==> config.mk <==
export PLATFORM = ihp-sg13g2
export DESIGN_NAME = load_store_unit_flat
export DESIGN_NICKNAME = d
export VERILOG_FILES = /design/src/rtl/load_store_unit_if.sv /design/src/rtl/load_store_unit.sv /design/src/flat_wrapper.sv
export SDC_FILE = /design/constraint.sdc
export NUM_CORES = 1
export LEC_CHECK = 0
export BUFFER_PORTS_ARGS = -buffer_cell sg13g2_buf_4
export CAP_MARGIN = 5
export CORE_AREA = 20 20 168 171
export CTS_BUF_LIST = sg13g2_buf_8 sg13g2_buf_16
export CTS_CLUSTER_SIZE = 6
export DETAILED_ROUTE_END_ITERATION = 10
export DIE_AREA = 0 0 188 191
export HOLD_SLACK_MARGIN = 0.1
export PLACE_DENSITY = 0.79
export SYNTH_ARGS = -nofsm -noshare
export SYNTH_HDL_FRONTEND = slang
export SYNTH_SLANG_ARGS = --single-unit
==> constraint.sdc <==
create_clock -name clk -period 2.7 [get_ports clk]
set_clock_uncertainty 0.15 [all_clocks]
set_input_delay 0.27 -clock clk [delete_from_list [all_inputs] [get_ports clk]]
set_output_delay 0.27 -clock clk [all_outputs]
set_load 0.01 [all_outputs]
==> src/rtl/load_store_unit_if.sv <==
// Data-bus bundle between the load/store unit (master) and memory (slave).
interface load_store_unit_if #(
  parameter int unsigned DATA_WIDTH = 32
);
  logic [DATA_WIDTH-1:0] BusAddr;
  logic [DATA_WIDTH-1:0] BusWData;
  logic [3:0]            BusByteEn;
  logic                  BusWE;
  logic                  BusValid;
  logic                  BusReady;
  logic                  BusRespValid;
  logic [DATA_WIDTH-1:0] BusRData;

  modport master (
    output BusAddr, BusWData, BusByteEn, BusWE, BusValid,
    input  BusReady, BusRespValid, BusRData
  );

  modport slave (
    input  BusAddr, BusWData, BusByteEn, BusWE, BusValid,
    output BusReady, BusRespValid, BusRData
  );
endinterface

==> src/rtl/load_store_unit.sv <==
// Memory-stage load/store unit: one bus transaction per instruction, stalls while in flight.
// Optional response watchdog enabled by defining LSU_TIMEOUT_EN.
module load_store_unit #(
  parameter int unsigned DATA_WIDTH     = 32,
  parameter int unsigned FUNCT3_WIDTH   = 3,
  parameter int unsigned TIMEOUT_CYCLES = 255
) (
  input  logic                    clk,
  input  logic                    rst,
  input  logic [DATA_WIDTH-1:0]   ALUResult,
  input  logic [DATA_WIDTH-1:0]   WriteData,
  input  logic                    MemRead,
  input  logic                    MemWrite,
  input  logic [FUNCT3_WIDTH-1:0] Funct3,
  output logic                    Stall,
  output logic [DATA_WIDTH-1:0]   ReadData,
  output logic                    LoadValid,
  output logic                    AccessErr,
  load_store_unit_if.master       bus
);

  typedef enum logic [1:0] {IDLE, REQ, WAIT, DONE} state_t;

  state_t                state, state_n;
  logic [1:0]            off_q;
  logic [2:0]            f3_q;
  logic [2:0]            f3_c;
  logic                  req_c, store_c, misalign_c, illegal_c;
  logic                  load_done_c, err_set_c, timeout_c;
  logic [DATA_WIDTH-1:0] shifted_c, ext_c;

  assign f3_c       = 3'(Funct3);
  assign req_c      = MemRead | MemWrite;
  assign store_c    = MemWrite;
  assign misalign_c = ((f3_c[1:0] == 2'b01) && ALUResult[0]) ||
                      ((f3_c[1:0] == 2'b10) && (ALUResult[1:0] != 2'b00));
  assign illegal_c  = (f3_c == 3'b011) || (f3_c[2:1] == 2'b11) || (store_c && f3_c[2]);
  assign bus.BusValid = (state == REQ);

`ifdef LSU_TIMEOUT_EN
  localparam int unsigned CNT_W = ($clog2(TIMEOUT_CYCLES + 1) > 8) ? $clog2(TIMEOUT_CYCLES + 1) : 8;
  logic [CNT_W-1:0] tcnt;

  // Cycles spent in REQ/WAIT; reset while idle so it starts at zero on entering REQ.
  always_ff @(posedge clk or posedge rst) begin
    if (rst)                                tcnt <= '0;
    else if ((state == REQ) || (state == WAIT)) tcnt <= tcnt + CNT_W'(1);
    else                                    tcnt <= '0;
  end

  assign timeout_c = (tcnt == CNT_W'(TIMEOUT_CYCLES - 1));
`else
  logic unused_timeout;
  assign unused_timeout = ^32'(TIMEOUT_CYCLES);
  assign timeout_c      = 1'b0;
`endif

  always_ff @(posedge clk or posedge rst) begin
    if (rst) state <= IDLE;
    else     state <= state_n;
  end

  // Next state, stall and completion strobes; a handshake or response beats the watchdog.
  always_comb begin
    state_n     = state;
    Stall       = 1'b0;
    load_done_c = 1'b0;
    err_set_c   = 1'b0;
    case (state)
      IDLE: begin
        if (req_c) begin
          Stall = 1'b1;
          if (misalign_c || illegal_c) begin
            state_n   = DONE;
            err_set_c = 1'b1;
          end else begin
            state_n = REQ;
          end
        end
      end
      REQ: begin
        Stall = 1'b1;
        if (bus.BusReady) begin
          state_n = bus.BusWE ? DONE : WAIT;
        end else if (timeout_c) begin
          state_n   = DONE;
          err_set_c = 1'b1;
        end
      end
      WAIT: begin
        Stall = 1'b1;
        if (bus.BusRespValid) begin
          state_n     = DONE;
          load_done_c = 1'b1;
        end else if (timeout_c) begin
          state_n   = DONE;
          err_set_c = 1'b1;
        end
      end
      DONE:    state_n = IDLE;
      default: state_n = IDLE;
    endcase
  end

  // Align the addressed lane to bit 0, then extend per access size.
  always_comb begin
    shifted_c = bus.BusRData >> {off_q, 3'b000};
    case (f3_q)
      3'b000:  ext_c = {{(DATA_WIDTH-8){shifted_c[7]}},   shifted_c[7:0]};
      3'b001:  ext_c = {{(DATA_WIDTH-16){shifted_c[15]}}, shifted_c[15:0]};
      3'b100:  ext_c = {{(DATA_WIDTH-8){1'b0}},           shifted_c[7:0]};
      3'b101:  ext_c = {{(DATA_WIDTH-16){1'b0}},          shifted_c[15:0]};
      default: ext_c = shifted_c;
    endcase
  end

  always_ff @(posedge clk or posedge rst) begin
    if (rst) begin
      off_q         <= '0;
      f3_q          <= '0;
      ReadData      <= '0;
      LoadValid     <= 1'b0;
      AccessErr     <= 1'b0;
      bus.BusAddr   <= '0;
      bus.BusWData  <= '0;
      bus.BusByteEn <= '0;
      bus.BusWE     <= 1'b0;
    end else begin
      LoadValid <= load_done_c;
      AccessErr <= err_set_c;
      if (load_done_c) ReadData <= ext_c;
      if ((state == IDLE) && req_c) begin
        off_q       <= ALUResult[1:0];
        f3_q        <= f3_c;
        bus.BusAddr <= {ALUResult[DATA_WIDTH-1:2], 2'b00};
        bus.BusWE   <= store_c;
        if (store_c && (f3_c[1:0] == 2'b00)) begin
          bus.BusByteEn <= 4'(4'b0001 << ALUResult[1:0]);
          bus.BusWData  <= {4{WriteData[7:0]}};
        end else if (store_c && (f3_c[1:0] == 2'b01)) begin
          bus.BusByteEn <= 4'(4'b0011 << ALUResult[1:0]);
          bus.BusWData  <= {2{WriteData[15:0]}};
        end else begin
          bus.BusByteEn <= 4'b1111;
          bus.BusWData  <= store_c ? WriteData : '0;
        end
      end
    end
  end

endmodule

==> src/flat_wrapper.sv <==
// flat-port wrapper written by rule: the top's interface ports become plain ports
module load_store_unit_flat 
#(
  parameter int unsigned DATA_WIDTH     = 32,
  parameter int unsigned FUNCT3_WIDTH   = 3,
  parameter int unsigned TIMEOUT_CYCLES = 255
)
  (clk, rst, ALUResult, WriteData, MemRead, MemWrite, Funct3, Stall, ReadData, LoadValid, AccessErr, bus_BusAddr, bus_BusWData, bus_BusByteEn, bus_BusWE, bus_BusValid, bus_BusReady, bus_BusRespValid, bus_BusRData);
  load_store_unit_if #(.DATA_WIDTH(DATA_WIDTH)) bus_i ();
  input  logic clk;
  input  logic rst;
  input  logic [DATA_WIDTH-1:0] ALUResult;
  input  logic [DATA_WIDTH-1:0] WriteData;
  input  logic MemRead;
  input  logic MemWrite;
  input  logic [FUNCT3_WIDTH-1:0] Funct3;
  output logic Stall;
  output logic [DATA_WIDTH-1:0] ReadData;
  output logic LoadValid;
  output logic AccessErr;
  output wire logic [$bits(bus_i.BusAddr)-1:0] bus_BusAddr;
  output wire logic [$bits(bus_i.BusWData)-1:0] bus_BusWData;
  output wire logic [$bits(bus_i.BusByteEn)-1:0] bus_BusByteEn;
  output wire logic [$bits(bus_i.BusWE)-1:0] bus_BusWE;
  output wire logic [$bits(bus_i.BusValid)-1:0] bus_BusValid;
  input wire logic [$bits(bus_i.BusReady)-1:0] bus_BusReady;
  input wire logic [$bits(bus_i.BusRespValid)-1:0] bus_BusRespValid;
  input wire logic [$bits(bus_i.BusRData)-1:0] bus_BusRData;
  assign bus_BusAddr = bus_i.BusAddr;
  assign bus_BusWData = bus_i.BusWData;
  assign bus_BusByteEn = bus_i.BusByteEn;
  assign bus_BusWE = bus_i.BusWE;
  assign bus_BusValid = bus_i.BusValid;
  assign bus_i.BusReady = bus_BusReady;
  assign bus_i.BusRespValid = bus_BusRespValid;
  assign bus_i.BusRData = bus_BusRData;
  load_store_unit #(.DATA_WIDTH(DATA_WIDTH), .FUNCT3_WIDTH(FUNCT3_WIDTH), .TIMEOUT_CYCLES(TIMEOUT_CYCLES)) u_core (.clk(clk), .rst(rst), .ALUResult(ALUResult), .WriteData(WriteData), .MemRead(MemRead), .MemWrite(MemWrite), .Funct3(Funct3), .Stall(Stall), .ReadData(ReadData), .LoadValid(LoadValid), .AccessErr(AccessErr), .bus(bus_i));
endmodule
* Yosys cells after proc, flatten, opt, wreduce, memory -nomap -nowiden
Cells that the tools add are included.
** Cells by class
- Eq/ne operators :: 13
- Shift operators :: 3
- Mux-type cells :: 19
- Bitwise gates (word level) :: 1
- Reductions and logical operators :: 16
** Operators by type and width (count)
- $pmux 32 s4 :: 1
- $mux 32 :: 3
- $shr 32x5->32 :: 1
- $eq 2x2->1 const B :: 4
- $mux 2 :: 4
- $mux 4 :: 2
- $pmux 2 s4 :: 1
- $mux 1 :: 7
- $eq 3x3->1 const B :: 2
- $logic_and 1x1->1 :: 6
- $eq 2x1->1 const B :: 2
- $logic_not 2->1 :: 2
- $logic_or 1x1->1 :: 4
- $ne 2x1->1 const B :: 2
- $shl 1x2->4 const A :: 1
- $shl 2x2->4 const A :: 1
- $eq 3x1->1 const B :: 1
- $eq 3x2->1 const B :: 1
- $logic_not 3->1 :: 1
- $reduce_and 3->1 :: 1
- $ne 2x2->1 const B :: 1
- $pmux 1 s2 :: 1
- $reduce_bool 2->1 :: 1
- $reduce_or 2->1 :: 1
- $or 1x1->1 :: 1
** Storage, ports and cells
- Bits in registers :: 108
- Input bits :: 105
- Output and inout bits :: 105
- Word-level logic and storage cells :: 62

* Depth between registers and ports, before layout
Gate-level depths: netlist (run 1).
- Word-level depth :: 7
- Depth in mapped cells :: 7
- Gate-level depth less buffers :: 4

* Least setup slack after synthesis (run 1)
No wires, ideal clock.
- Kind :: input -> register
- Start point :: input port Funct3[1]
- End point :: register, netlist name u_core.bus.BusWData[8]
- Setup time :: 0.122 ns
- Data arrival time :: 0.917 ns
- Required time :: 2.428 ns
- Setup slack :: 1.511 ns
- Cell stages on the path :: 6
- Buffers on the path :: 2
- Cell sequence :: buf_4 -> nand2b_1 -> nor2_1 -> buf_4 -> mux2_1 -> mux2_1
** On the way
- Word-level cells in the longest chain between the ends :: 4
- Elaborated cells between the ends (all ways) :: 6
- Those cells by class :: eq/ne: 1; mux: 2; reduce/logical: 3
** RTL lines
- start: declaration :: line flat_wrapper.sv:16 : input logic [FUNCT3_WIDTH-1:0] Funct3;
- $eq 2x1->1 :: line load_store_unit.sv:140 : end else if (store_c && (f3_c[1:0] == 2'b01)) begin
- $logic_and 1x1->1 :: line load_store_unit.sv:140
- $mux 32 :: line load_store_unit.sv:140
- $mux 32 (*) :: line load_store_unit.sv:137 : if (store_c && (f3_c[1:0] == 2'b00)) begin
Every way passes the cells marked *; elsewhere a longest branch is shown, timed or not.
A chain may end at the register's enable or synchronous reset.

* Worst setup path in the final report (run 1)
- Start point :: input port MemWrite
- End point :: register, netlist name u_core.bus.BusAddr[12]
** On the way
- Word-level cells in the longest chain between the ends :: 2
** RTL lines
- start: declaration :: line flat_wrapper.sv:15 : input logic MemWrite;
- $or 1x1->1 :: line load_store_unit.sv:33 : assign req_c = MemRead | MemWrite;
- $logic_and 1x1->1 :: line load_store_unit.sv:132 : if ((state == IDLE) && req_c) begin
Every way passes these cells.

==> results of run 1 <==
-- cells in the final DEF (no fill, tap or decap), drive strengths merged --
cell type    synthesis  routed
nor3                 3       3
nand3                9       9
a21o                 2       2
buf                 43     281
nor2                 8       8
o21ai               28      28
xor2                 1       1
a21oi               32      32
a22oi               41      41
tielo                1       2
a221oi               1       1
nand4                1       1
dlygate4sd3          0      61
inv                 38      42
nor2b                5       5
dfrbpq             108     108
or2                  9       9
nand3b               2       2
nand2b              14      14
mux2                93      93
or3                  1       1
and2                17      17
nand2               35      35
-- cells by family (layout without fill, tap and decap cells) --
group	after synthesis	in the layout
other	1	2
flip-flops	108	108
AND/OR/NAND/NOR	104	104
AO/OA/AOI/OAI	104	104
XOR/XNOR	1	1
multiplexers	93	93
buffers and inverters	81	384
-- metrics by stage --
step | cells | hold slack [ns] | utilization, %
after floorplan | 493 | 0.135 | -
after global placement | 714 | 0.127 | 57.6
after detailed placement | 714 | 0.134 | 57.6
after CTS | 793 | 0.105 | 65.5
after global routing | 796 | 0.105 | 65.7
final | 796 | 0.109 | 65.7
-- report_power, final --
part	internal [W]	switching (W)	total, W
sequential	0.00322	0.000322	0.00354
combinational	0.00146	0.00111	0.00257
clock	0.000891	0.000447	0.00134
-- worst max path at each step --
stage | slack, ns | to | depth (start not counted)
floorplan | 0.22 | u_core.AccessErr$_DFF_PP0_ | 1
global placement | 1.19 | u_core.bus.BusAddr[18]$_DFFE_PP0P_ | 6
detailed placement | 1.14 | u_core.bus.BusAddr[16]$_DFFE_PP0P_ | 6
CTS | 1.07 | u_core.bus.BusAddr[16]$_DFFE_PP0P_ | 7
global route | 0.97 | u_core.bus.BusAddr[12]$_DFFE_PP0P_ | 7
finish | 1.02 | u_core.bus.BusAddr[12]$_DFFE_PP0P_ | 7
-- repair_timing --
item | CTS | global route
hold buffers | 58 | 3
endpoints found under the hold margin | 61 | 3
setup endpoints to repair | 0 | 0
-- sequential cells by signal, indices dropped and copies added (netlist names) --
signal,cells
u_core.ReadData,32
u_core.bus.BusWData,32
u_core.bus.BusAddr,30
u_core.bus.BusByteEn,4
u_core.f3_q,3
u_core.off_q,2
u_core.state,2
u_core.AccessErr,1
u_core.LoadValid,1
u_core.bus.BusWE,1
-- final cells by class --
cell class / count / area (µm²)
inverter: 38 / 209
sequential: 108 / 5290
clock inverter: 4 / 21.8
multi-input combinational: 302 / 3630
fill: 971 / 7470
timing repair buffer: 325 / 4410
clock buffer: 17 / 749
tie: 2 / 14.5
-- metal layers --
metal / share of wire, % / track usage [%]
Metal4: 2.1 / 0.0883
Metal2: 52 / 23.2
Metal3: 46 / 15.0
Metal5: 0 / 0
-- worst max-delay path, stage by stage --
cell	delay (ns)
dlygate4sd3_1	0.38
buf_4	0.10
or2_1	0.16
nand2_2	0.08
buf_1	0.23
buf_1	0.26
mux2_1	0.22
==> impl_results.html, run 1 <==
<table>
<tr><th>Metric</th><th>Value</th></tr>
<tr><th colspan="2">Clocking</th></tr>
<tr><td>Depth of the CTS H-tree</td><td>4</td></tr>
<tr><td>Post-CTS sizing</td><td>0</td></tr>
<tr><td>Clock transition at the registers of the reported paths</td><td>0.03 ns</td></tr>
<tr><td>CTS max path bufs</td><td>2</td></tr>
<tr><td>Cell at the root of the clock tree</td><td>buf_8</td></tr>
<tr><td>Post-CTS Repair Setup Buffers</td><td>0</td></tr>
<tr><td>Clock tree from TritonCTS</td><td>built</td></tr>
<tr><td>Latest clock arrival within the worst-skew pair</td><td>0.30 ns</td></tr>
<tr><td>Total clock buffers created by CTS</td><td>17</td></tr>
<tr><td>Clk sinks</td><td>108</td></tr>
<tr><th colspan="2">Worst hold path</th></tr>
<tr><td>Class of the most critical hold timing path</td><td>in -&gt; reg</td></tr>
<tr><td>Worst hold path depth</td><td>4</td></tr>
<tr><td>Hold wc startpoint</td><td>WriteData[26]</td></tr>
<tr><td>Terminating pin of the worst hold path</td><td>u_core.bus.BusWData[26]$_DFFE_PP0P_</td></tr>
<tr><th colspan="2">STA</th></tr>
<tr><td>RSZ-0062 raised after global routing</td><td>false</td></tr>
<tr><td>Share of the clock period used by the worst path after layout</td><td>between 60% and 70%</td></tr>
<tr><td>Sum of negative setup slack</td><td>0 ns</td></tr>
<tr><td>Relative slew slack</td><td>80.9%</td></tr>
<tr><td>Fmax achieved</td><td>596 MHz</td></tr>
<tr><td>Final critical-path setup slack</td><td>roughly 1 ns</td></tr>
<tr><td>Final Slew Violations</td><td>0</td></tr>
<tr><td>Pins over their fanout limit</td><td>1</td></tr>
<tr><td>Worst Tran Pin Value</td><td>0.478 ns</td></tr>
<tr><td>Final setup fails</td><td>0</td></tr>
<tr><td>Final Hold Viols</td><td>0</td></tr>
<tr><td>Min Tclk post-route</td><td>1.68 ns</td></tr>
<tr><th colspan="2">Critical path</th></tr>
<tr><td>R2R setup slack</td><td>1.17 ns</td></tr>
<tr><td>Worst r2r dst</td><td>u_core.bus.BusAddr[12]$_DFFE_PP0P_</td></tr>
<tr><td>Worst endpoint data arrival time</td><td>around 1.7 ns</td></tr>
<tr><td>Sort of element at the end of the critical path</td><td>flip-flop</td></tr>
<tr><td>Crit Reg-Reg Startpoint</td><td>u_core.state[1]$_DFFE_PP0P_</td></tr>
<tr><td>Critical path origin</td><td>MemWrite</td></tr>
<tr><td>Maximum fanout along the worst path</td><td>8</td></tr>
<tr><td>Category of the worst setup path launch point</td><td>input port</td></tr>
<tr><td>Length in cells of the worst reg-to-reg path</td><td>6</td></tr>
<tr><td>Type of the setup path with the least slack</td><td>in -&gt; reg</td></tr>
<tr><td>Worst Path Required</td><td>2.72 ns</td></tr>
<tr><th colspan="2">Synth</th></tr>
<tr><td>Fraction of synthesized cell area in xor and xnor cells</td><td>0.151%</td></tr>
<tr><td>Share of the synthesized area in the top cell type</td><td>55.1%</td></tr>
<tr><td>Mapped Avg Cell Area</td><td>between 15 and 20 µm²</td></tr>
<tr><td>Post-synthesis share of cell area spent on and, or, nand and nor gates</td><td>9.26%</td></tr>
<tr><td>Number of different library cells in the post-synthesis netlist</td><td>29</td></tr>
<tr><td>Most frequent cells after synthesis</td><td>dfrbpq_1 (108), mux2_1 (93), a22oi_1 (41)</td></tr>
<tr><td>Warning count from the yosys run</td><td>1</td></tr>
<tr><td>Compound-cell area share of the yosys netlist</td><td>between 10% and 20%</td></tr>
<tr><td>Synthesized cell area</td><td>about 9600 µm²</td></tr>
<tr><td>Synthesized instance count</td><td>about 500</td></tr>
<tr><td>Flops &amp; latches, synth</td><td>about 110</td></tr>
<tr><td>Area contributors post-synth</td><td>dfrbpq_1 (55%), mux2_1 (18%), a22oi_1 (4.6%)</td></tr>
<tr><td>Seq/Total Area, Yosys</td><td>55.1%</td></tr>
<tr><td>Multiplexer area fraction after synthesis</td><td>between 10% and 20%</td></tr>
<tr><td>Cell accounting for the most synthesized area</td><td>dfrbpq_1</td></tr>
<tr><td>Most common cell in the synthesized netlist</td><td>dfrbpq_1</td></tr>
<tr><td>Primary FF master, synth</td><td>dfrbpq_1</td></tr>
<tr><td>Dominant combinational cell family by area after synthesis</td><td>multiplexers</td></tr>
<tr><th colspan="2">Run status</th></tr>
<tr><td>Status</td><td>complete, but fails checks</td></tr>
<tr><td>Failing checks</td><td>max-fanout violations</td></tr>
<tr><th colspan="2">Global route</th></tr>
<tr><td>Number of global-route vias before repair</td><td>5042</td></tr>
<tr><td>Overall fraction of global-route tracks in use</td><td>9.33%</td></tr>
<tr><td>Maximum number of pins on one net before global-route repair</td><td>17</td></tr>
<tr><td>Number of antenna violations at the first check in global routing</td><td>0</td></tr>
<tr><td>Grt total ovfl</td><td>0</td></tr>
<tr><td>Wire length of the first global-routing pass</td><td>37.7 mm</td></tr>
<tr><th colspan="2">Run</th></tr>
<tr><td>Total of max-cap violations</td><td>0</td></tr>
<tr><th colspan="2">Routing</th></tr>
<tr><td>Total number of vias</td><td>4653</td></tr>
<tr><td>Metal3 wire len</td><td>11.6 mm</td></tr>
<tr><td>Per-cell routed wire length</td><td>31.6 µm</td></tr>
<tr><td>Router iterations before antenna repair</td><td>4</td></tr>
<tr><td>Avg Vias per Cell</td><td>5.85</td></tr>
<tr><td>Metal2 wire length</td><td>13.0 mm</td></tr>
<tr><td>Antenna Violating Nets Remaining</td><td>0</td></tr>
<tr><td>Detailed-routed wire length on Metal4</td><td>527 µm</td></tr>
<tr><td>Iteration-0 DRC Markers</td><td>265</td></tr>
<tr><td>DRC errors left</td><td>0</td></tr>
<tr><td>Wirelength, routed</td><td>25.2 mm</td></tr>
<tr><th colspan="2">Die</th></tr>
<tr><td>Die Area</td><td>35900 µm²</td></tr>
<tr><td>Well tap count</td><td>0</td></tr>
<tr><td>Row count</td><td>39</td></tr>
<tr><td>Core box area</td><td>21800 µm²</td></tr>
<tr><td>Die height</td><td>roughly 190 µm</td></tr>
<tr><td>Number of top-level pins</td><td>between 200 and 250</td></tr>
<tr><td>DIE WIDTH</td><td>between 150 and 200 µm</td></tr>
<tr><td>Initial Util</td><td>44.1%</td></tr>
<tr><th colspan="2">Placed design</th></tr>
<tr><td>Placement Cell Area</td><td>~13000 µm²</td></tr>
<tr><td>Placement-stage worst setup slack</td><td>between 1 and 1.5 ns</td></tr>
<tr><td>Number of buffers inserted by port buffering</td><td>207</td></tr>
<tr><td>Final weighted congestion in routability-driven placement</td><td>0.635</td></tr>
<tr><td>Hpwl dp</td><td>19.5 mm</td></tr>
<tr><th colspan="2">Power and ir drop</th></tr>
<tr><td>Leakage Power</td><td>618 nW</td></tr>
<tr><td>Final total power</td><td>0.00745 W</td></tr>
<tr><td>Worst vdd ir</td><td>7220 µV</td></tr>
<tr><td>Power density over the cells</td><td>~520 nW/µm²</td></tr>
<tr><th colspan="2">Finish</th></tr>
<tr><td>Share of post-route cells with drive strength above 1</td><td>28.8%</td></tr>
<tr><td>Antenna diode instance count</td><td>0</td></tr>
<tr><td># nets final</td><td>899</td></tr>
<tr><td>Final Cell Area</td><td>14300 µm²</td></tr>
<tr><td>P&amp;R area growth vs syn</td><td>49.1%</td></tr>
</table>
No activity file was read; power rests on OpenSTA's default activity.
==> run 2, diff against run 1 <==
--- a/config.mk
+++ b/config.mk
@@ -5,6 +5,7 @@
 export SDC_FILE = /design/constraint.sdc
 export NUM_CORES = 1
 export LEC_CHECK = 0
+export ABC_AREA = 1
 export BUFFER_PORTS_ARGS = -buffer_cell sg13g2_buf_4
 export CAP_MARGIN = 5
 export CORE_AREA = 20 20 168 171
@@ -13,7 +14,7 @@
 export DETAILED_ROUTE_END_ITERATION = 10
 export DIE_AREA = 0 0 188 191
 export HOLD_SLACK_MARGIN = 0.1
-export PLACE_DENSITY = 0.79
+export PLACE_DENSITY = 0.83
 export SYNTH_ARGS = -nofsm -noshare
 export SYNTH_HDL_FRONTEND = slang
 export SYNTH_SLANG_ARGS = --single-unit
==> constraint.sdc (replaced) <==
create_clock -name clk -period 1.39 [get_ports clk]
set_clock_uncertainty 0.15 [all_clocks]
set_input_delay 0.139 -clock clk [delete_from_list [all_inputs] [get_ports clk]]
set_output_delay 0.139 -clock clk [all_outputs]
set_load 0.01 [all_outputs]
==> run 2 against run 1 <==
Compared with the run above:
- the flow still finishes with violations (max-fanout violations)
- sequential share of layout area down 3.2 points
- via count rose by 24%
- synthesized cell count grew 19%
- clock power grew 95%
- clock-buffer cell count unchanged
- critical path depth fell by 2
- worst setup slack got worse by 0.96 ns
- cell count grew 23%
- total power rose by 100%
- flip-flop and latch count unchanged
- register-to-register slack got worse by 1.1 ns
- combinational power increased by 110%
- highest routed layer is now Metal5
==> impl_results.html, run 2 <==
<table>
<tr><th>Metric</th><th>Value</th></tr>
<tr><th colspan="2">Run status</th></tr>
<tr><td>Status</td><td>complete, but fails checks</td></tr>
<tr><td>Failing checks</td><td>max-fanout violations</td></tr>
<tr><th colspan="2">Routing</th></tr>
<tr><td>Per-cell routed wire length</td><td>31.0 µm</td></tr>
<tr><td>Wirelength, routed</td><td>around 30 mm</td></tr>
<tr><td>Router iterations before antenna repair</td><td>4</td></tr>
<tr><td>Metal2 wire length</td><td>16.1 mm</td></tr>
<tr><td>Metal3 wire len</td><td>12.9 mm</td></tr>
<tr><td>Avg Vias per Cell</td><td>roughly 6</td></tr>
<tr><td>Iteration-0 DRC Markers</td><td>394</td></tr>
<tr><td>DRC errors left</td><td>0</td></tr>
<tr><td>Total number of vias</td><td>5761</td></tr>
<tr><td>Antenna Violating Nets Remaining</td><td>0</td></tr>
<tr><td>Detailed-routed wire length on Metal4</td><td>1.47 mm</td></tr>
<tr><th colspan="2">Critical path</th></tr>
<tr><td>Worst Path Required</td><td>1.42 ns</td></tr>
<tr><td>Category of the worst setup path launch point</td><td>flip-flop</td></tr>
<tr><td>Sort of element at the end of the critical path</td><td>flip-flop</td></tr>
<tr><td>Maximum fanout along the worst path</td><td>7</td></tr>
<tr><td>Worst endpoint data arrival time</td><td>1.36 ns</td></tr>
<tr><td>Type of the setup path with the least slack</td><td>reg -&gt; reg</td></tr>
<tr><th colspan="2">Global route</th></tr>
<tr><td>Maximum number of pins on one net before global-route repair</td><td>17</td></tr>
<tr><td>Grt total ovfl</td><td>0</td></tr>
<tr><td>Number of global-route vias before repair</td><td>5898</td></tr>
<tr><td>Number of antenna violations at the first check in global routing</td><td>0</td></tr>
<tr><td>Overall fraction of global-route tracks in use</td><td>11.4%</td></tr>
<tr><td>Wire length of the first global-routing pass</td><td>around 45 mm</td></tr>
<tr><th colspan="2">STA</th></tr>
<tr><td>Final Hold Viols</td><td>0</td></tr>
<tr><td>RSZ-0062 raised after global routing</td><td>true</td></tr>
<tr><td>Worst Tran Pin Value</td><td>between 0.2 and 0.25 ns</td></tr>
<tr><td>Min Tclk post-route</td><td>1.33 ns</td></tr>
<tr><td>Fmax achieved</td><td>751 MHz</td></tr>
<tr><td>Final Slew Violations</td><td>0</td></tr>
<tr><td>Share of the clock period used by the worst path after layout</td><td>95.8%</td></tr>
<tr><td>Final setup fails</td><td>0</td></tr>
<tr><td>Relative slew slack</td><td>between 90% and 100%</td></tr>
<tr><td>Pins over their fanout limit</td><td>1</td></tr>
<tr><th colspan="2">Synth</th></tr>
<tr><td>Number of different library cells in the post-synthesis netlist</td><td>24</td></tr>
<tr><td>Seq/Total Area, Yosys</td><td>between 50% and 60%</td></tr>
<tr><td>Warning count from the yosys run</td><td>1</td></tr>
<tr><td>Flops &amp; latches, synth</td><td>108</td></tr>
<tr><td>Most frequent cells after synthesis</td><td>dfrbpq_1 (108), nand2_1 (104), nor2_1 (57)</td></tr>
<tr><td>Primary FF master, synth</td><td>dfrbpq_1</td></tr>
<tr><td>Synthesized cell area</td><td>roughly 9700 µm²</td></tr>
<tr><td>Synthesized instance count</td><td>about 590</td></tr>
<tr><td>Mapped Avg Cell Area</td><td>16.4 µm²</td></tr>
<tr><td>Most common cell in the synthesized netlist</td><td>dfrbpq_1</td></tr>
<tr><td>Cell accounting for the most synthesized area</td><td>dfrbpq_1</td></tr>
<tr><td>Area contributors post-synth</td><td>dfrbpq_1 (55%), nand2_1 (7.8%), mux2_1 (5.6%)</td></tr>
<tr><td>Share of the synthesized area in the top cell type</td><td>54.8%</td></tr>
<tr><th colspan="2">Clocking</th></tr>
<tr><td>Clk sinks</td><td>108</td></tr>
<tr><td>Total clock buffers created by CTS</td><td>17</td></tr>
<tr><td>Clock transition at the registers of the reported paths</td><td>0.03 ns</td></tr>
<tr><td>Latest clock arrival within the worst-skew pair</td><td>roughly 0.30 ns</td></tr>
<tr><td>Depth of the CTS H-tree</td><td>4</td></tr>
<tr><td>CTS max path bufs</td><td>2</td></tr>
<tr><td>Cell at the root of the clock tree</td><td>buf_8</td></tr>
<tr><td>Clock tree from TritonCTS</td><td>built</td></tr>
<tr><th colspan="2">Finish</th></tr>
<tr><td># nets final</td><td>1086</td></tr>
<tr><td>P&amp;R area growth vs syn</td><td>62.7%</td></tr>
<tr><td>Leading cell types in the layout, fill and taps excluded</td><td>buf_4 (209), dlygate4sd3_1 (127), dfrbpq_1 (108)</td></tr>
<tr><td>Final core occ</td><td>72.1%</td></tr>
<tr><td>Most common cell after layout, fill and taps aside</td><td>buf_4</td></tr>
<tr><td>Number of standard cells in the layout, taps in and fillers out</td><td>983</td></tr>
<tr><td>Largest registers in the final layout</td><td>u_core.ReadData (32), u_core.bus.BusWData (32), u_core.bus.BusAddr (30)</td></tr>
<tr><td>Fill cells</td><td>between 800 and 900</td></tr>
<tr><td>Share of post-route cells with drive strength above 1</td><td>26.9%</td></tr>
<tr><td>Antenna diode instance count</td><td>0</td></tr>
<tr><th colspan="2">Power and ir drop</th></tr>
<tr><td>Net switching share of the total power</td><td>27.3%</td></tr>
<tr><td>Relative contribution of sequential cells to total power</td><td>46.7%</td></tr>
<tr><td>Comb power frac</td><td>35.9%</td></tr>
<tr><td>Worst vdd ir</td><td>15800 µV</td></tr>
<tr><td>Power Internal</td><td>between 0.01 and 0.015 W</td></tr>
<tr><td>Clock network fraction of total power</td><td>17.4%</td></tr>
<tr><td>Leakage Power</td><td>approximately 560 nW</td></tr>
<tr><td>Net switching power figure</td><td>0.00409 W</td></tr>
<tr><td>Power density over the cells</td><td>955 nW/µm²</td></tr>
<tr><th colspan="2">Die</th></tr>
<tr><td>Die Area</td><td>35900 µm²</td></tr>
<tr><td>Die height</td><td>~190 µm</td></tr>
<tr><td>Core box area</td><td>between 20000 and 25000 µm²</td></tr>
<tr><td>Number of top-level pins</td><td>210</td></tr>
<tr><td>Well tap count</td><td>0</td></tr>
<tr><td>Initial Util</td><td>44.3%</td></tr>
<tr><td>Row count</td><td>39</td></tr>
<tr><td>DIE WIDTH</td><td>188 µm</td></tr>
<tr><th colspan="2">Placed design</th></tr>
<tr><td>Number of buffers inserted by port buffering</td><td>207</td></tr>
<tr><td>Hpwl dp</td><td>20.3 mm</td></tr>
<tr><td>Final weighted congestion in routability-driven placement</td><td>0.644</td></tr>
<tr><td>Post-Place Cells</td><td>834</td></tr>
<tr><th colspan="2">Worst hold path</th></tr>
<tr><td>Class of the most critical hold timing path</td><td>in -&gt; reg</td></tr>
<tr><th colspan="2">Run</th></tr>
<tr><td>Total of max-cap violations</td><td>0</td></tr>
</table>
-- run 2: final timing paths --
kind	startpoint	endpoint	slack (ns)	cells after the start
min	MemRead	u_core.state[1]$_DFFE_PP0P_	0.1	6
min reg2reg	u_core.bus.BusByteEn[3]$_DFFE_PP0P_	u_core.bus.BusByteEn[3]$_DFFE_PP0P_	0.14	2
min in group asynchronous	rst	u_core.bus.BusAddr[10]$_DFFE_PP0P_	0.32	3
max reg2reg	u_core.state[1]$_DFFE_PP0P_	u_core.state[0]$_DFFE_PP0P_	0.06	5
max	u_core.state[1]$_DFFE_PP0P_	u_core.state[0]$_DFFE_PP0P_	0.06	5
max in group asynchronous	rst	u_core.ReadData[1]$_DFFE_PP0P_	0.32	5
-- run 2: layer usage --
layer	vias to the layer above	global-route usage, %	part of all wire [%]
Metal1	2817	-	-
Metal2	2702	30.1	53
Metal3	238	16.6	42
Metal4	4	0.580	4.8
Metal5	-	0	0.039
-- run 2: metrics by stage --
stage | hold slack (ns) | power, W | worst slack, ns | cell area [µm²] | TNS, ns
final | 0.0994 | 0.0150 | 0.0578 | 15700 | 0
after global routing | 0.109 | 0.0157 | -0.0176 | 15700 | -0.0313
after CTS | 0.101 | 0.0149 | 0.0395 | 15700 | 0
after detailed placement | 0.135 | 0.0120 | 0.106 | 12800 | 0
after global placement | 0.130 | 0.0119 | 0.123 | 12800 | 0
after floorplan | 0.0945 | 0.00934 | 0.291 | 9670 | 0
-- run 2: cell type report --
type / instances / area [µm²] / area share, %
Clock inverter: 4 / 21.8 / 0.139
Inverter: 62 / 376 / 2.39
Clock buffer: 17 / 749 / 4.77
Timing Repair Buffer: 411 / 5710 / 36.4
Multi-Input combinational cell: 379 / 3550 / 22.6
Sequential cell: 108 / 5290 / 33.7
Tie cell: 2 / 14.5 / 0.0924
-- run 2: what timing repair did --
action | 4_1_cts | 5_1_grt
hold buffers | 127 | 1
gates resized for setup | 0 | 2
setup endpoints to repair | 0 | 8
endpoints found under the hold margin | 121 | 2
setup buffers | 0 | 1
-- run 2: cell families after synthesis --
family          Yosys count  share of synthesized area (%)
buf+inv                  99                           8.42
flops                   108                           54.8
mux                      30                           5.64
simple gates            209                           17.0
other cells               1                         0.0752
compound gates          140                           14.0
-- run 2: power groups by stage --
stage / combinational (W) / sequential (W) / clock, W
after floorplan: 0.00231 / 0.00703 / 0
after global placement: 0.00490 / 0.00697 / 0
after detailed placement: 0.00499 / 0.00699 / 0
after CTS: 0.00526 / 0.00698 / 0.00265
after global routing: 0.00584 / 0.00714 / 0.00275
final: 0.00538 / 0.00701 / 0.00261
-- run 2: critical path, cell delays in order (launching register included) --
cell	delay (ns)
dfrbpq_1	0.23
nor2_2	0.12
nor2b_2	0.15
a21oi_1	0.07
a21o_1	0.13
dlygate4sd3_1	0.37
==> run 3, diff against run 2 <==
--- a/config.mk
+++ b/config.mk
@@ -6,15 +6,15 @@
 export NUM_CORES = 1
 export LEC_CHECK = 0
 export ABC_AREA = 1
-export BUFFER_PORTS_ARGS = -buffer_cell sg13g2_buf_4
 export CAP_MARGIN = 5
 export CORE_AREA = 20 20 168 171
 export CTS_BUF_LIST = sg13g2_buf_8 sg13g2_buf_16
 export CTS_CLUSTER_SIZE = 6
 export DETAILED_ROUTE_END_ITERATION = 10
 export DIE_AREA = 0 0 188 191
-export HOLD_SLACK_MARGIN = 0.1
-export PLACE_DENSITY = 0.83
+export DONT_BUFFER_PORTS = 1
+export HOLD_SLACK_MARGIN = 0.12
+export PLACE_DENSITY = 0.71
 export SYNTH_ARGS = -nofsm -noshare
 export SYNTH_HDL_FRONTEND = slang
 export SYNTH_SLANG_ARGS = --single-unit
==> run 3 against run 2 <==
Compared with the run above:
- the flow still finishes with violations (max-fanout violations)
- highest routed layer unchanged
- flip-flop and latch count unchanged
- worst setup slack got worse by 0.015 ns
- clock-buffer cell count unchanged
- largest power group unchanged
- maximum frequency fell by 1.1%
- clock power about the same
- cell area shrank 18%
- combinational power fell by 42%
==> impl_results.html, run 3 (synthesis gave the netlist of run 2 again) <==
<table>
<tr><th>Metric</th><th>Value</th></tr>
<tr><th colspan="2">Finish</th></tr>
<tr><td>Antenna diode instance count</td><td>0</td></tr>
<tr><td>P&amp;R area growth vs syn</td><td>33.6%</td></tr>
<tr><td>Final core occ</td><td>roughly 60%</td></tr>
<tr><td>Leading cell types in the layout, fill and taps excluded</td><td>dlygate4sd3_1 (140), dfrbpq_1 (106), nand2_1 (104)</td></tr>
<tr><td>Largest registers in the final layout</td><td>u_core.ReadData (32), u_core.bus.BusWData (32), u_core.bus.BusAddr (30)</td></tr>
<tr><td># nets final</td><td>889</td></tr>
<tr><td>Final Cell Area</td><td>12900 µm²</td></tr>
<tr><td>Most common cell after layout, fill and taps aside</td><td>dlygate4sd3_1</td></tr>
<tr><td>Share of post-route cells with drive strength above 1</td><td>7.25%</td></tr>
<tr><td>Fill cells</td><td>about 1000</td></tr>
<tr><th colspan="2">Placed design</th></tr>
<tr><td>Placement-stage worst setup slack</td><td>0.0911 ns</td></tr>
<tr><td>Number of buffers inserted by port buffering</td><td>0</td></tr>
<tr><td>Hpwl dp</td><td>18.4 mm</td></tr>
<tr><td>Placement Cell Area</td><td>9810 µm²</td></tr>
<tr><td>Final weighted congestion in routability-driven placement</td><td>slightly above 0.6</td></tr>
<tr><th colspan="2">STA</th></tr>
<tr><td>Relative slew slack</td><td>a little under 90%</td></tr>
<tr><td>Min Tclk post-route</td><td>1.35 ns</td></tr>
<tr><td>Final Slew Violations</td><td>0</td></tr>
<tr><td>Pins over their fanout limit</td><td>1</td></tr>
<tr><td>Final setup fails</td><td>0</td></tr>
<tr><td>Final Hold Viols</td><td>0</td></tr>
<tr><td>Worst hold slack after final layout</td><td>0.152 ns</td></tr>
<tr><td>Share of the clock period used by the worst path after layout</td><td>96.9%</td></tr>
<tr><td>Worst Tran Pin Value</td><td>0.278 ns</td></tr>
<tr><td>Final critical-path setup slack</td><td>0.0429 ns</td></tr>
<tr><td>Fmax achieved</td><td>742 MHz</td></tr>
<tr><th colspan="2">Critical path</th></tr>
<tr><td>Number of buffers and inverters on the critical path</td><td>2</td></tr>
<tr><td>Worst Path Required</td><td>~1.4 ns</td></tr>
<tr><td>R2R setup slack</td><td>approximately 0.080 ns</td></tr>
<tr><td>Type of the setup path with the least slack</td><td>in -&gt; reg</td></tr>
<tr><td>Most common cell type on the critical path</td><td>nand2_1</td></tr>
<tr><td>Largest stage delay on the critical path</td><td>~0.4 ns</td></tr>
<tr><td>Crit Reg-Reg Startpoint</td><td>u_core.state[0]$_DFFE_PP0P_</td></tr>
<tr><td>Top delay family on crit path</td><td>buffers and inverters</td></tr>
<tr><td>Worst r2r dst</td><td>u_core.bus.BusAddr[9]$_DFFE_PP0P_</td></tr>
<tr><td>Library cell contributing the largest single delay on the critical path</td><td>dlygate4sd3_1</td></tr>
<tr><td>Maximum fanout along the worst path</td><td>3</td></tr>
<tr><td>Category of the worst setup path launch point</td><td>input port</td></tr>
<tr><td>Length in cells of the worst reg-to-reg path</td><td>5</td></tr>
<tr><td>Worst endpoint data arrival time</td><td>around 1.4 ns</td></tr>
<tr><td>Cell-by-cell listing of the critical path</td><td>dlygate4sd3_1, a21oi_1, dlygate4sd3_1, o21ai_1, o21ai_1, nand2_1, nand2_1, nand2_1</td></tr>
<tr><td>Sort of element at the end of the critical path</td><td>flip-flop</td></tr>
<tr><th colspan="2">Routing</th></tr>
<tr><td>DRC errors left</td><td>0</td></tr>
<tr><td>Avg Vias per Cell</td><td>6.30</td></tr>
<tr><td>Per-cell routed wire length</td><td>between 30 and 40 µm</td></tr>
<tr><td>Wirelength, routed</td><td>~27 mm</td></tr>
<tr><td>Total number of vias</td><td>4950</td></tr>
<tr><td>Iteration-0 DRC Markers</td><td>323</td></tr>
<tr><td>Router iterations before antenna repair</td><td>4</td></tr>
<tr><td>Antenna Violating Nets Remaining</td><td>0</td></tr>
<tr><th colspan="2">Die</th></tr>
<tr><td>Number of top-level pins</td><td>210</td></tr>
<tr><td>DIE WIDTH</td><td>188 µm</td></tr>
<tr><td>Initial Util</td><td>44.3%</td></tr>
<tr><td>Die Area</td><td>35900 µm²</td></tr>
<tr><td>Core box area</td><td>approximately 22000 µm²</td></tr>
<tr><td>Die height</td><td>191 µm</td></tr>
<tr><td>Row count</td><td>39</td></tr>
<tr><td>Well tap count</td><td>0</td></tr>
<tr><th colspan="2">Power and ir drop</th></tr>
<tr><td>Worst vdd ir</td><td>24600 µV</td></tr>
<tr><td>Leakage Power</td><td>682 nW</td></tr>
<tr><td>Power density over the cells</td><td>1030 nW/µm²</td></tr>
<tr><th colspan="2">Worst hold path</th></tr>
<tr><td>Hold wc startpoint</td><td>Funct3[1]</td></tr>
<tr><td>Worst hold path depth</td><td>4</td></tr>
<tr><td>Class of the most critical hold timing path</td><td>in -&gt; reg</td></tr>
<tr><td>Terminating pin of the worst hold path</td><td>u_core.bus.BusWData[23]$_DFFE_PP0P_</td></tr>
<tr><th colspan="2">Clocking</th></tr>
<tr><td>Total clock buffers created by CTS</td><td>17</td></tr>
<tr><td>Cell at the root of the clock tree</td><td>buf_8</td></tr>
<tr><td>Clk sinks</td><td>108</td></tr>
<tr><td>CTS max path bufs</td><td>2</td></tr>
<tr><td>Latest clock arrival within the worst-skew pair</td><td>0.29 ns</td></tr>
<tr><td>Depth of the CTS H-tree</td><td>4</td></tr>
<tr><td>Clock tree from TritonCTS</td><td>built</td></tr>
<tr><td>Clock transition at the registers of the reported paths</td><td>0.03 ns</td></tr>
<tr><th colspan="2">Global route</th></tr>
<tr><td>Wire length of the first global-routing pass</td><td>37.7 mm</td></tr>
<tr><td>Grt total ovfl</td><td>0</td></tr>
<tr><td>Overall fraction of global-route tracks in use</td><td>9.50%</td></tr>
<tr><td>Maximum number of pins on one net before global-route repair</td><td>21</td></tr>
<tr><td>Number of antenna violations at the first check in global routing</td><td>0</td></tr>
<tr><td>Number of global-route vias before repair</td><td>4850</td></tr>
<tr><th colspan="2">Run</th></tr>
<tr><td>Total of max-cap violations</td><td>0</td></tr>
<tr><th colspan="2">Run status</th></tr>
<tr><td>Status</td><td>complete, but fails checks</td></tr>
<tr><td>Failing checks</td><td>max-fanout violations</td></tr>
</table>
==> run 3: metal layers <==
metal   GRT usage [%]  wire length, µm  share of wire [%]
Metal2           24.9            14200                 53
Metal3           14.2            11400                 42
Metal4          0.290             1280                4.8
Metal5              0               18              0.067
==> run 3: worst register-to-register path, delay by kind of cell (launching register included) <==
family,cells,stage delay [ns]
buffers and inverters,2,0.51
and+or+nand+nor,2,0.18
muxes,1,0.14
DFF,1,0.21
==> run 3: layout make-up <==
type	count	area, µm²	area share [%]
clock buffer	17	749	5.81
sequential	108	5290	41.1
clock inverter	4	21.8	0.169
tie	2	14.5	0.113
multi-input combinational	379	3550	27.5
timing repair buffer	214	2890	22.4
inverter	62	376	2.91
==> run 3: worst max-delay path by stage <==
| stage | startpoint | end | slack, ns | cells after the start |
|---|---|---|---|---|
| final | ALUResult[0] | u_core.state[1]$_DFFE_PP0P_ | 0.04 | 8 |
| after global routing | ALUResult[0] | u_core.state[1]$_DFFE_PP0P_ | -0.01 | 8 |
| after CTS | u_core.state[1]$_DFFE_PP0P_ | u_core.bus.BusByteEn[0]$_DFFE_PP0P_ | 0.04 | 5 |
| after detailed placement | u_core.off_q[0]$_DFFE_PP0P_ | u_core.ReadData[16]$_DFFE_PP0P_ | 0.09 | 7 |
| after global placement | u_core.off_q[0]$_DFFE_PP0P_ | u_core.ReadData[16]$_DFFE_PP0P_ | 0.11 | 7 |
| after floorplan | u_core.off_q[0]$_DFFE_PP0P_ | u_core.ReadData[24]$_DFFE_PP0P_ | 0.29 | 10 |
==> run 3: where the power goes <==
part / total, W / internal (W) / switching (W)
logic: 0.00314 / 0.00149 / 0.00165
clock network: 0.00263 / 0.00173 / 0.000897
registers: 0.00752 / 0.00633 / 0.00119
==> run 3: through the flow <==
step,setup TNS (ns),cells,total power (W)
6_report,0,786,0.0133
5_1_grt,-0.0104,786,0.0139
4_1_cts,0,775,0.0132
3_5_place_dp,0,624,0.0103
3_3_place_gp,0,624,0.0101
2_1_floorplan,0,588,0.00934
==> run 3: timing repair <==
| action | 4_1_cts | 5_1_grt |
|---|---|---|
| endpoints found under the setup margin | 0 | 16 |
| endpoints found under the hold margin | 128 | 31 |
| resized for setup | 0 | 3 |
| hold buffers | 130 | 11 |
| setup buffers | 0 | 1 |
